--- src/rtl/b8b10_enc.sv ---
// b8b10_enc: two-stage pipelined 8b/10b encoder (5b/6b in S1, 3b/4b in S2) with valid/ready flow control.
// Define B8B10_ENC_KCHAR_EN to honour k_in and encode K28.x, K23.7, K27.7, K29.7 and K30.7.
module b8b10_enc (
  input  logic       clk,
  input  logic       rst,
  input  logic       enable,
  input  logic [7:0] data_in,
  input  logic       k_in,
  input  logic       in_valid,
  output logic       in_ready,
  output logic [9:0] encoded_val,
  output logic       out_valid,
  input  logic       out_ready,
  output logic       rd_out,
  output logic       k_err
);

  // RD- column of the 5b/6b table; the RD+ column is the complement where needed.
  function automatic logic [5:0] code6(input logic [4:0] x);
    case (x)
      5'd0:    code6 = 6'b100111;
      5'd1:    code6 = 6'b011101;
      5'd2:    code6 = 6'b101101;
      5'd3:    code6 = 6'b110001;
      5'd4:    code6 = 6'b110101;
      5'd5:    code6 = 6'b101001;
      5'd6:    code6 = 6'b011001;
      5'd7:    code6 = 6'b111000;
      5'd8:    code6 = 6'b111001;
      5'd9:    code6 = 6'b100101;
      5'd10:   code6 = 6'b010101;
      5'd11:   code6 = 6'b110100;
      5'd12:   code6 = 6'b001101;
      5'd13:   code6 = 6'b101100;
      5'd14:   code6 = 6'b011100;
      5'd15:   code6 = 6'b010111;
      5'd16:   code6 = 6'b011011;
      5'd17:   code6 = 6'b100011;
      5'd18:   code6 = 6'b010011;
      5'd19:   code6 = 6'b110010;
      5'd20:   code6 = 6'b001011;
      5'd21:   code6 = 6'b101010;
      5'd22:   code6 = 6'b011010;
      5'd23:   code6 = 6'b111010;
      5'd24:   code6 = 6'b110011;
      5'd25:   code6 = 6'b100110;
      5'd26:   code6 = 6'b010110;
      5'd27:   code6 = 6'b110110;
      5'd28:   code6 = 6'b001110;
      5'd29:   code6 = 6'b101110;
      5'd30:   code6 = 6'b011110;
      default: code6 = 6'b101011;
    endcase
  endfunction

  function automatic logic [3:0] code4(input logic [2:0] y);
    case (y)
      3'd0:    code4 = 4'b1011;
      3'd1:    code4 = 4'b1001;
      3'd2:    code4 = 4'b0101;
      3'd3:    code4 = 4'b1100;
      3'd4:    code4 = 4'b1101;
      3'd5:    code4 = 4'b1010;
      3'd6:    code4 = 4'b0110;
      default: code4 = 4'b1110;
    endcase
  endfunction

  logic       s1_valid;
  logic [5:0] s1_code6;
  logic [4:0] s1_x;
  logic [2:0] s1_y;
  logic       s1_is_k;
  logic       s1_k_bad;
  logic       s1_rd_mid;

  logic       s2_load;
  logic       s1_adv;

  logic [4:0] x_in;
  logic [2:0] y_in;
  logic       k_req;
  logic       k28;
  logic       k_legal;
  logic       is_k;
  logic       k_bad;
  logic [5:0] c6_base;
  logic [5:0] c6;
  logic       alt6;
  logic       rd_in;
  logic       rd_mid;

  logic       a7;
  logic       k_swap;
  logic [3:0] c4_base;
  logic [3:0] c4;
  logic       alt4;
  logic       s2_rd_next;

  assign x_in = data_in[4:0];
  assign y_in = data_in[7:5];

`ifdef B8B10_ENC_KCHAR_EN
  assign k_req = k_in;
`else
  logic k_in_unused;
  assign k_in_unused = k_in;
  assign k_req       = 1'b0;
`endif

  assign s2_load  = enable && (!out_valid || out_ready);
  assign s1_adv   = s1_valid && s2_load;
  assign in_ready = rst && enable && (!s1_valid || s1_adv);

  // A symbol entering S1 behind an advancing S1 symbol must see that symbol's final RD.
  assign rd_in = s1_valid ? s2_rd_next : rd_out;

  always_comb begin
    k28     = (x_in == 5'd28);
    k_legal = k28 || ((y_in == 3'd7) &&
              (x_in == 5'd23 || x_in == 5'd27 || x_in == 5'd29 || x_in == 5'd30));
    is_k    = k_req && k_legal;
    k_bad   = k_req && !k_legal;
    c6_base = (is_k && k28) ? 6'b001111 : code6(x_in);
    alt6    = ($countones(c6_base) != 3) || (c6_base == 6'b111000);
    c6      = (rd_in && alt6) ? ~c6_base : c6_base;
    rd_mid  = rd_in ^ alt6;
  end

  // K28 neutral 4b codes use the complemented pattern but leave RD untouched.
  always_comb begin
    a7     = s1_is_k ||
             (s1_rd_mid ? (s1_x == 5'd11 || s1_x == 5'd13 || s1_x == 5'd14)
                        : (s1_x == 5'd17 || s1_x == 5'd18 || s1_x == 5'd20));
    k_swap = s1_is_k && (s1_y == 3'd1 || s1_y == 3'd2 || s1_y == 3'd5 || s1_y == 3'd6);
    if (s1_y == 3'd7)
      c4_base = a7 ? 4'b0111 : 4'b1110;
    else if (k_swap)
      c4_base = ~code4(s1_y);
    else
      c4_base = code4(s1_y);
    alt4       = k_swap || ($countones(c4_base) != 2) || (c4_base == 4'b1100);
    c4         = (s1_rd_mid && alt4) ? ~c4_base : c4_base;
    s2_rd_next = s1_rd_mid ^ (alt4 && !k_swap);
  end

  always_ff @(posedge clk) begin
    if (!rst) begin
      s1_valid  <= 1'b0;
      s1_code6  <= '0;
      s1_x      <= '0;
      s1_y      <= '0;
      s1_is_k   <= 1'b0;
      s1_k_bad  <= 1'b0;
      s1_rd_mid <= 1'b0;
    end else if (in_ready) begin
      s1_valid <= in_valid;
      if (in_valid) begin
        s1_code6  <= c6;
        s1_x      <= x_in;
        s1_y      <= y_in;
        s1_is_k   <= is_k;
        s1_k_bad  <= k_bad;
        s1_rd_mid <= rd_mid;
      end
    end
  end

  always_ff @(posedge clk) begin
    if (!rst) begin
      out_valid   <= 1'b0;
      encoded_val <= 10'h000;
      k_err       <= 1'b0;
      rd_out      <= 1'b0;
    end else if (s2_load) begin
      out_valid <= s1_valid;
      if (s1_valid) begin
        encoded_val <= {s1_code6, c4};
        k_err       <= s1_k_bad;
        rd_out      <= s2_rd_next;
      end
    end
  end

endmodule

--- config.mk ---
export PLATFORM = ihp-sg13g2
export DESIGN_NAME = b8b10_enc
export DESIGN_NICKNAME = d
export VERILOG_FILES = /design/src/rtl/b8b10_enc.sv
export SDC_FILE = /design/constraint.sdc
export NUM_CORES = 1
export LEC_CHECK = 0
export BUFFER_PORTS_ARGS = -buffer_cell sg13g2_buf_2
export CAP_MARGIN = 20
export CORE_ASPECT_RATIO = 1.5
export CORE_UTILIZATION = 54
export DETAILED_ROUTE_END_ITERATION = 16
export GPL_ROUTABILITY_DRIVEN = 1
export PLACE_DENSITY = 0.75
export SLEW_MARGIN = 5
export SYNTH_ARGS = -nofsm -noshare
export SYNTH_HDL_FRONTEND = slang
export SYNTH_SLANG_ARGS = --single-unit
export TNS_END_PERCENT = 100
--- constraint.sdc ---
create_clock -name clk -period 3.3 [get_ports clk]
set_input_delay 0.66 -clock clk [delete_from_list [all_inputs] [get_ports clk]]
set_output_delay 0.66 -clock clk [all_outputs]
set_load 0.01 [all_outputs]
==> results of run 1 <==
-- final cells by class --
type	count	area [um2]
clock buffers	5	72.58
fillers	411	2731
inverters	13	70.76
multi-input cells	233	2224
flip-flops and latches	28	1372
tie cells	29	210.5
repair buffers	52	422.8
-- critical path: stages --
cell and delay, ns:
buf_2 0.06, nand3b_1 0.08, nand4_1 0.32, buf_1 0.22, nor2_1 0.10, nand4_1 0.14, a221oi_1 0.13, nand2b_1 0.10
-- worst min-delay path by stage --
stage | startpoint | slack, ns | cells past startpoint | to
floorplan | s1_code6[0] | 0.27 | 2 | s1_code6[0]
global placement | encoded_val[1] | 0.28 | 2 | encoded_val[1]
detailed placement | encoded_val[1] | 0.29 | 2 | encoded_val[1]
CTS | encoded_val[1] | 0.30 | 2 | encoded_val[1]
global route | s1_code6[0] | 0.32 | 2 | s1_code6[0]
finish | encoded_val[1] | 0.29 | 2 | encoded_val[1]
-- where the power goes --
| part | internal [mW] | total, mW | switching, mW |
|---|---|---|---|
| registers | 0.478 | 0.486 | 0.00836 |
| logic | 0.0440 | 0.114 | 0.0702 |
| clock network | 0.0560 | 0.123 | 0.0667 |
| total | 0.578 | 0.723 | 0.145 |
-- sequential cells by signal, indices dropped and copies added (netlist names) --
signal       flops
s1_y             3
encoded_val     10
out_valid        1
s1_x             5
s1_code6         6
rd_out           1
s1_rd_mid        1
s1_valid         1
-- through the flow --
| stage | worst slack, ns | hold WS, ns | util [%] |
|---|---|---|---|
| finish | 1.565 | 0.2932 | 61.56 |
| CTS | 1.580 | 0.2985 | 61.56 |
| detailed placement | 1.384 | 0.2861 | 60.54 |
| global placement | 1.390 | 0.2829 | 60.54 |
| floorplan | 1.559 | 0.2666 | - |
| global route | 1.472 | 0.3169 | 61.56 |
-- synthesized netlist by cell type, drive strengths merged, types with 5 or more instances --
library cell,instances
nand4,7
nand2b,8
xnor2,5
inv,13
a21oi,26
nand3,24
dfrbpq,28
buf,27
and2,7
nor2,21
o21ai,37
nor3,11
mux2,6
nand2,46
a22oi,6
a221oi,9
-- metal layers --
layer	share of wire (%)	GRT usage, %	vias up
Metal4	7.9	0.4891	0
Metal2	54	19.37	963
Metal1	-	-	1159
Metal5	0	0	-
Metal3	38	9.252	95
-- kinds of logic (layout without fill, tap and decap cells) --
group           count (synthesis)  count (layout)  synth area share [%]
flops                          28              28                 34.51
mux                             6               6                 2.876
buf+inv                        40              70                 9.174
xor+xnor                        8               8                 2.921
simple gates                  141             141                 30.86
compound gates                 78              78                 19.30
other cells                     2              29                0.3652
==> metrics.md, run 1 <==
| Metric | Value |
|---|---|
| # Post-CTS Setup Buffers | `0` |
| Resize count post-CTS | `0` |
| Largest net degree at the start of global routing | `9` |
| PD cells | `165.4 nW/um2` |
| Clock buffer depth | `2` |
| Fraction of layout cells with a size suffix above 1 | `10.28%` |
| Worst skew pair latency | `0.19 ns` |
| Final Critical Period | `1.735 ns` |
| Worst rel slew slack | `83.77%` |
| Via/cell ratio | `6.158` |
| Total routed wirelength | `7.133 mm` |
| Synth Flop Type | `dfrbpq_1` |
| Status | `completed` |
| Gpl congestion | `0.5005` |
| Flops & latches, synth | `28` |
| Port-buffer cells | `25` |
| Worst setup path endpoint | `s1_code6[5]` |
| Diodes inserted | `0` |
| Worst-margin pin slew | `0.4071 ns` |
| TritonCTS Buffers | `5` |
| Hold buffers post-CTS | `0` |
| Remaining Overflow, GRT | `0` |
| Drt first-iter violations | `243` |
| Final instance area | `4373 um2` |
| Synth Cell Area | `3975 um2` |
| CP startpoint | `out_ready` |
| Max FO, Critical Path | `8` |
| Power Total | `723.4 uW` |
| Initial core utilization | `55.96%` |
| Netlist cell types | `34` |
| Clock sink count | `28` |
| Die H | `140.1 um` |
| Final-report max-slew violation count | `0` |
| Startpoint Class | `input pin` |
| Via Count | `2217` |
| Proportion of netlist area held by the largest area contributor | `34.51%` |
| Worst path arrival time | `1.82 ns` |
| R2R Setup Slk | `1.68 ns` |
| Cell Rows | `27` |
| Crit Path Class | `in -> reg` |
| DRT Pass-1 Iters | `4` |
| Global-route wire length before repair | `11.89 mm` |
| Post-synthesis sequential area ratio | `34.51%` |
| Metal4 WL | `562 um` |
| Placed cells | `355` |
| # setup viols final | `0` |
| IR drop worst, VDD | `1.965 mV` |
| Core Region | `7103 um2` |
| Setup TNS | `0 ns` |
| Max-cap violations | `0` |
| Antenna violations before repair | `0` |
| Worst Path Required | `3.38 ns` |
| Period utilization | `52.58%` |
| Static Leak | `183.7 nW` |
| Hold Crit Class | `reg -> reg` |
| H-tree levels | `2` |
| Tap cells | `0` |
| Most common cell after layout, fill and taps aside | `nand2_1` |
| F_max | `576.4 MHz` |
| DR WL Metal3 | `2.734 mm` |
| Worst R2R Start | `s1_y[1]` |
| Register-to-Register Path Depth | `7` |
| Non-filler cells, final | `360` |
| Clk_skew | `0.003445 ns` |
| RSZ-0062 raised after global routing | `false` |
| Vias in the first global route | `2109` |
| Mapped Cells | `303` |
| DR WL/cell | `19.81 um` |
| Hpwl dp | `5.701 mm` |
| Die Wd | `105.1 um` |
| Clk root buf | `buf_4` |
| Average size of a mapped cell | `13.12 um2` |
| Syn. warnings | `1` |
| Die area | `14720 um2` |
| NumNets Final | `376` |
| Num ports | `28` |
| Most frequent cells in the layout | `45 x nand2_1, 37 x o21ai_1, 28 x dfrbpq_1, 28 x tiehi, 27 x buf_1` |
| TritonCTS clock tree | `done` |
| Wl on Metal2 | `3.836 mm` |
| Layout Area Growth over Synthesis | `9.995%` |
| Max-fanout violation count | `0` |
| GRT Overall Usage | `6.964%` |
| Synth area leader | `dfrbpq_1` |
| Final number of hold-violating endpoints | `0` |
| CP Capture Type | `register` |
| Synth top area cells | `dfrbpq_1 35%, o21ai_1 8.4%, nand2_1 8.2%` |
| Reg clk slew, reported paths | `0.05 ns` |
| DRC errors left | `0` |
| RR Endpoint | `s1_code6[2]` |
| ANT nets after route | `0` |
| Post-DP Area | `4300 um2` |
Power figures use the tool's default switching activity.
==> inputs of run 2 (changes only) <==
--- a/config.mk
+++ b/config.mk
@@ -11,7 +11,7 @@
 export CORE_UTILIZATION = 54
 export DETAILED_ROUTE_END_ITERATION = 16
 export GPL_ROUTABILITY_DRIVEN = 1
-export PLACE_DENSITY = 0.75
+export PLACE_DENSITY = 0.78
 export SLEW_MARGIN = 5
 export SYNTH_ARGS = -nofsm -noshare
 export SYNTH_HDL_FRONTEND = slang
==> constraint.sdc (replaced) <==
create_clock -name clk -period 1.5 [get_ports clk]
set_input_delay 0.3 -clock clk [delete_from_list [all_inputs] [get_ports clk]]
set_output_delay 0.3 -clock clk [all_outputs]
set_load 0.01 [all_outputs]
==> run 2 against run 1 <==
  * First-iteration DRC count down 3.7%
  * Clock skew is 0.00053 ns lower
  * Register-to-register slack got worse by 1.6 ns
  * Combinational power up 130%
  * Sequential power up 120%
  * Highest routed layer is now Metal5
==> metrics.md, run 2 (synthesis gave the netlist of run 1 again) <==
| Metric | Value |
|---|---|
| RSZ-0062 raised after global routing | `false` |
| Via Count | `2323` |
| Die H | `140.1 um` |
| Post-DP Area | `4375 um2` |
| Tap cells | `0` |
| Largest net degree at the start of global routing | `9` |
| NumNets Final | `386` |
| Final Core Density | `62.61%` |
| Via/cell ratio | `6.278` |
| DR WL/cell | `20.04 um` |
| Largest delay share family, worst path | `compound AO/OA/AOI/OAI gates` |
| Hpwl dp | `5.938 mm` |
| # setup viols final | `0` |
| Setup TNS | `0 ns` |
| Max FFs per register | `10` |
| Max FO, Critical Path | `8` |
| Gpl congestion | `0.4977` |
| Clock buffer depth | `2` |
| Worst-margin pin slew | `0.2579 ns` |
| PD cells | `360.8 nW/um2` |
| Worst rel slew slack | `89.72%` |
| Final instance area | `4447 um2` |
| Startpoint Class | `register` |
| Num ports | `28` |
| Worst path cell trace | `xnor2_1 > mux2_2 > nor4_2 > o21ai_1 > a221oi_1 > o21ai_1` |
| Worst Path Required | `1.58 ns` |
| DRT Pass-1 Iters | `4` |
| Top flop regs | `encoded_val x10, s1_code6 x6, s1_x x5` |
| Critical-path top delay cell | `mux2_2` |
| Most common cell after layout, fill and taps aside | `nand2_1` |
| Static Leak | `179.4 nW` |
| DRC errors left | `0` |
| Worst path arrival time | `1.48 ns` |
| Hold buffers post-CTS | `0` |
| TritonCTS Buffers | `5` |
| Worst Path Buf+Inv | `0` |
| Cell Rows | `27` |
| TritonCTS clock tree | `done` |
| Die Wd | `105.1 um` |
| Status | `completed` |
| CP peak stage delay | `0.31 ns` |
| F_max | `715.8 MHz` |
| Max-fanout violation count | `0` |
| Total routed wirelength | `7.414 mm` |
| Core Region | `7103 um2` |
| Period utilization | `93.14%` |
| Layout Area Growth over Synthesis | `11.87%` |
| Power Total | `1.605 mW` |
| GRT Overall Usage | `7.390%` |
| Final Critical Period | `1.397 ns` |
| Initial core utilization | `55.96%` |
| Drt first-iter violations | `234` |
| Final number of hold-violating endpoints | `0` |
| Hold Crit Class | `in -> reg` |
| Clk_skew | `0.002920 ns` |
| Final-report max-slew violation count | `0` |
| Remaining Overflow, GRT | `0` |
| Clock sink count | `28` |
| Die area | `14720 um2` |
| # Post-CTS Setup Buffers | `0` |
| Top reg by flops | `encoded_val` |
| Max-cap violations | `0` |
| Diodes inserted | `0` |
| Clk root buf | `buf_4` |
| H-tree levels | `2` |
| Worst skew pair latency | `0.20 ns` |
| CP Capture Type | `register` |
| CP most frequent cell | `o21ai_1` |
| Crit Path Class | `reg -> reg` |
| Global-route wire length before repair | `12.41 mm` |
| Reg clk slew, reported paths | `0.05 ns` |
| Vias in the first global route | `2157` |
| Fraction of layout cells with a size suffix above 1 | `10.27%` |
| ANT nets after route | `0` |
| Port-buffer cells | `25` |
| Resize count post-CTS | `0` |
| IR drop worst, VDD | `3.273 mV` |
| Antenna violations before repair | `0` |
| Most frequent cells in the layout | `45 x nand2_1, 37 x o21ai_1, 36 x buf_1` |
-- run 2: changes by cell type in the layout (fill, tap and decap cells not counted), sizes merged --
cell and delta:
buf +10
-- run 2: area by class of cell --
| type | count | area, um2 |
|---|---|---|
| clock buffer | 5 | 72.58 |
| fill | 410 | 2656 |
| inverter | 13 | 70.76 |
| multi-input combinational | 233 | 2224 |
| sequential | 28 | 1372 |
| tie | 29 | 210.5 |
| timing repair buffer | 62 | 497.1 |
-- run 2: worst paths after layout --
| path | start | cells past startpoint | end | slack (ns) |
|---|---|---|---|---|
| max reg2reg | s1_y[0] | 6 | s1_code6[3] | 0.10 |
| min | data_in[5] | 3 | s1_y[0] | 0.27 |
| min reg2reg | s1_code6[0] | 2 | s1_code6[0] | 0.30 |
| max | s1_y[0] | 6 | s1_code6[3] | 0.10 |
-- run 2: worst reg2reg max path: cells and delay by family, from the launching register on --
family,cells,stage delay [ns]
and+or+nand+nor,1,0.15
DFF,1,0.20
muxes,1,0.31
AOI/OAI and AO/OA,3,0.40
xor gates and xnor gates,1,0.23
-- run 2: per-stage QoR --
step	hold slack, ns	setup slack (ns)	instances
after floorplan	0.2666	0.2529	330
after global placement	0.2806	0.1450	365
after detailed placement	0.2862	0.1210	365
after CTS	0.2663	0.1071	370
after global routing	0.2630	0.009254	370
final	0.2711	0.1029	370
-- run 2: report_power, final --
group          switching [mW]  internal [mW]  total, mW
combinational           0.160          0.102      0.262
sequential             0.0174           1.05       1.07
clock                   0.151          0.123      0.274
-- run 2: metal layers --
layer   part of all wire [%]  vias up  global-route usage, %  wire length [um]
Metal4                   7.3        6                0.09782               541
Metal2                    54     1026                  21.19              4017
Metal3                    38      107                  9.652              2835
Metal1                     -     1184                      -                 -
Metal5                  0.27        -                      0                20
==> inputs of run 3 (changes only) <==
--- a/config.mk
+++ b/config.mk
@@ -5,13 +5,14 @@
 export SDC_FILE = /design/constraint.sdc
 export NUM_CORES = 1
 export LEC_CHECK = 0
+export ABC_AREA = 1
 export BUFFER_PORTS_ARGS = -buffer_cell sg13g2_buf_2
 export CAP_MARGIN = 20
 export CORE_ASPECT_RATIO = 1.5
 export CORE_UTILIZATION = 54
 export DETAILED_ROUTE_END_ITERATION = 16
 export GPL_ROUTABILITY_DRIVEN = 1
-export PLACE_DENSITY = 0.78
+export PLACE_DENSITY = 0.76
 export SLEW_MARGIN = 5
 export SYNTH_ARGS = -nofsm -noshare
 export SYNTH_HDL_FRONTEND = slang
==> constraint.sdc (replaced) <==
create_clock -name clk -period 1.4 [get_ports clk]
set_input_delay 0.28 -clock clk [delete_from_list [all_inputs] [get_ports clk]]
set_output_delay 0.28 -clock clk [all_outputs]
set_load 0.01 [all_outputs]
==> run 3 against run 2 <==
  * The flow now finishes with violations (negative setup slack)
  * Utilization increased by 12 points
  * Non-clock buffer count increased by 40
  * Synthesized cell count decreased by 14%
  * Sequential power increased by 8%
  * First-iteration DRC count decreased by 68%
  * Die area decreased by 9.4%
  * Global-route usage decreased by 0.65 points
  * Total power increased by 13%
  * Via count decreased by 16%
  * Wire length decreased by 15%
  * Clock-buffer cell count unchanged
==> metrics.md, run 3 <==
| Metric | Value |
|---|---|
| Average size of a mapped cell | `13.28 um2` |
| CP startpoint | `data_in[0]` |
| Flops & latches, synth | `28` |
| Hpwl dp | `4.866 mm` |
| Part of the power in registers | `64.1%` |
| Register-to-Register Path Depth | `11` |
| Reg clk slew, reported paths | `0.05 ns` |
| DRT Pass-1 Iters | `4` |
| Via/cell ratio | `5.070` |
| Drt first-iter violations | `75` |
| Die Wd | `100.3 um` |
| Sw frac | `20.74%` |
| Top reg by flops | `encoded_val` |
| Vias in the first global route | `1838` |
| Synth top area cells | `dfrbpq_1 40%, o21ai_1 9.2%, nand2_2 8.5%` |
| Multi-input logic area | `1776 um2` |
| P_sw | `376.7 uW` |
| Die area | `13330 um2` |
| Setup ws final | `-0.009809 ns` |
| Total routed wirelength | `6.277 mm` |
| Num ports | `28` |
| Internal power | `1.439 mW` |
| Start point of the worst hold path | `data_in[6]` |
| Layout Area Growth over Synthesis | `31.84%` |
| Post-synthesis sequential area ratio | `39.73%` |
| # setup viols final | `3` |
| Hold buffers post-CTS | `0` |
| Max FFs per register | `10` |
| Global-route wire length before repair | `10.18 mm` |
| Fraction of layout cells with a size suffix above 1 | `25.33%` |
| Register area | `1372 um2` |
| Port-buffer cells | `25` |
| Most frequent cells in the layout | `69 x buf_1, 36 x nand2_2, 35 x o21ai_1` |
| Initial core utilization | `56.39%` |
| GRT Overall Usage | `6.744%` |
| Wl on Metal2 | `3.962 mm` |
| Metal4 WL | `199 um` |
| Diodes inserted | `0` |
| F_max | `709.3 MHz` |
| Worst skew pair latency | `0.19 ns` |
| Netlist cell types | `28` |
| Worst R2R Start | `s1_y[0]` |
| Max-cap violations | `0` |
| CP Capture Type | `register` |
| Static Leak | `120.9 nW` |
| DR WL Metal3 | `2.116 mm` |
| Worst-margin pin slew | `0.2269 ns` |
| Most common cell after layout, fill and taps aside | `buf_1` |
| Proportion of netlist area held by the largest area contributor | `39.73%` |
| Synth area leader | `dfrbpq_1` |
| Final Core Density | `74.34%` |
| Clock buffer depth | `2` |
| R2R Setup Slk | `0.12 ns` |
| Mapped Cells | `260` |
| RSZ-0062 raised after global routing | `true` |
| H-tree levels | `2` |
| Final Critical Period | `1.410 ns` |
| Period utilization | `100.7%` |
| Count leader, synth | `nand2_1` |
| ANT nets after route | `0` |
| Clock sink count | `28` |
| Antenna violations before repair | `0` |
| Power Total | `1.816 mW` |
| Status | `finished with violations` |
| Fillers | `317` |
| Worst path arrival time | `1.48 ns` |
| Startpoint Class | `input pin` |
| Tap cells | `0` |
| Clk pwr share | `15.7%` |
| Cell Rows | `25` |
| TritonCTS clock tree | `done` |
| Cells on Worst Hold Path | `3` |
| Clk_skew | `0.002816 ns` |
| Hold WS | `0.2859 ns` |
| Pre-CTS WS | `-0.2751 ns` |
| TritonCTS Buffers | `5` |
| Synth Flop Type | `dfrbpq_1` |
| Hold Path End | `s1_y[1]` |
| Logic pwr share | `20.2%` |
| Core Region | `6124 um2` |
| DRC errors left | `0` |
| Hold Crit Class | `in -> reg` |
| Final-report max-slew violation count | `0` |
| Gpl congestion | `0.4645` |
| Largest net degree at the start of global routing | `9` |
| RR Endpoint | `s1_code6[5]` |
| PD cells | `398.9 nW/um2` |
| Top flop regs | `encoded_val x10, s1_code6 x6, s1_x x5` |
| Die H | `132.9 um` |
| Crit Path Class | `in -> reg` |
| Commonest cells in the netlist | `40 x nand2_1, 35 x o21ai_1, 28 x dfrbpq_1` |
| Syn. warnings | `1` |
| Worst Path Required | `1.47 ns` |
| Setup TNS | `-0.02377 ns` |
| Remaining Overflow, GRT | `0` |
| Via Count | `1942` |
| Max FO, Critical Path | `5` |
| Failing checks | `negative setup slack` |
| Clk root buf | `buf_4` |
| NumNets Final | `399` |
| Worst rel slew slack | `90.95%` |
| DR WL/cell | `16.39 um` |
| Final number of hold-violating endpoints | `0` |
| Max-fanout violation count | `0` |
| IR drop worst, VDD | `4.207 mV` |
| Synth Cell Area | `3453 um2` |
run 3: worst max-delay path by stage:
stage / endpoint / slack [ns]
floorplan: s1_code6[4] / 0.009
global placement: s1_code6[0] / -0.21
detailed placement: s1_code6[3] / -0.28
CTS: s1_code6[4] / 0.0002
global route: s1_code6[3] / -0.12
finish: s1_code6[5] / -0.01
run 3: through the flow:
stage,std cells,cell area (um2)
floorplan,287,3649
global placement,357,4186
detailed placement,357,4186
CTS,380,4427
global route,383,4552
finish,383,4552
run 3: cells by family after synthesis:
family	count (synthesis)	share of synthesized area (%)
and+or+nand+nor	122	31.79
xor gates and xnor gates	5	2.102
buffers and inverters	43	9.722
AOI/OAI and AO/OA	60	16.23
other	2	0.4204
DFF	28	39.73
run 3: worst max-delay path: stages:
cell,delay [ns]
buf_16,0.06
nor2_2,0.11
inv_2,0.07
nand2_2,0.04
nand2_2,0.04
nand2_2,0.05
nand2_2,0.05
nand2_2,0.05
nand2_2,0.06
nand2_2,0.04
nand3_1,0.15
nand3_1,0.08
nand3_1,0.13
buf_1,0.11
nand2_2,0.04
nand2_2,0.05
a21oi_2,0.06
run 3: final cells by class:
type | instances | share of cell area [%]
clock buffers | 5 | 1.594
inverters | 32 | 4.663
multi-input cells | 187 | 39.02
flip-flops and latches | 28 | 30.13
tie cells | 29 | 4.623
repair buffers | 102 | 19.97
run 3: what timing repair did:
action,4_1_cts,5_1_grt
pin swaps,11,18
setup endpoints to repair,7,7
setup buffers,18,5
resized for setup,10,17
run 3: metal layers:
layer / track usage [%] / vias to the layer above / share of wire [%]
Metal1: - / 1090 / -
Metal2: 19.56 / 819 / 63
Metal3: 8.514 / 33 / 34
Metal4: 0 / 0 / 3.2
Metal5: 0 / - / 0
run 3: power groups by stage:
stage	clock, mW	sequential [mW]	combinational (mW)
finish	0.286	1.16	0.367
detailed placement	0	1.18	0.313
global placement	0	1.18	0.304
CTS	0.298	1.16	0.337
floorplan	0	1.18	0.207
global route	0.332	1.17	0.409
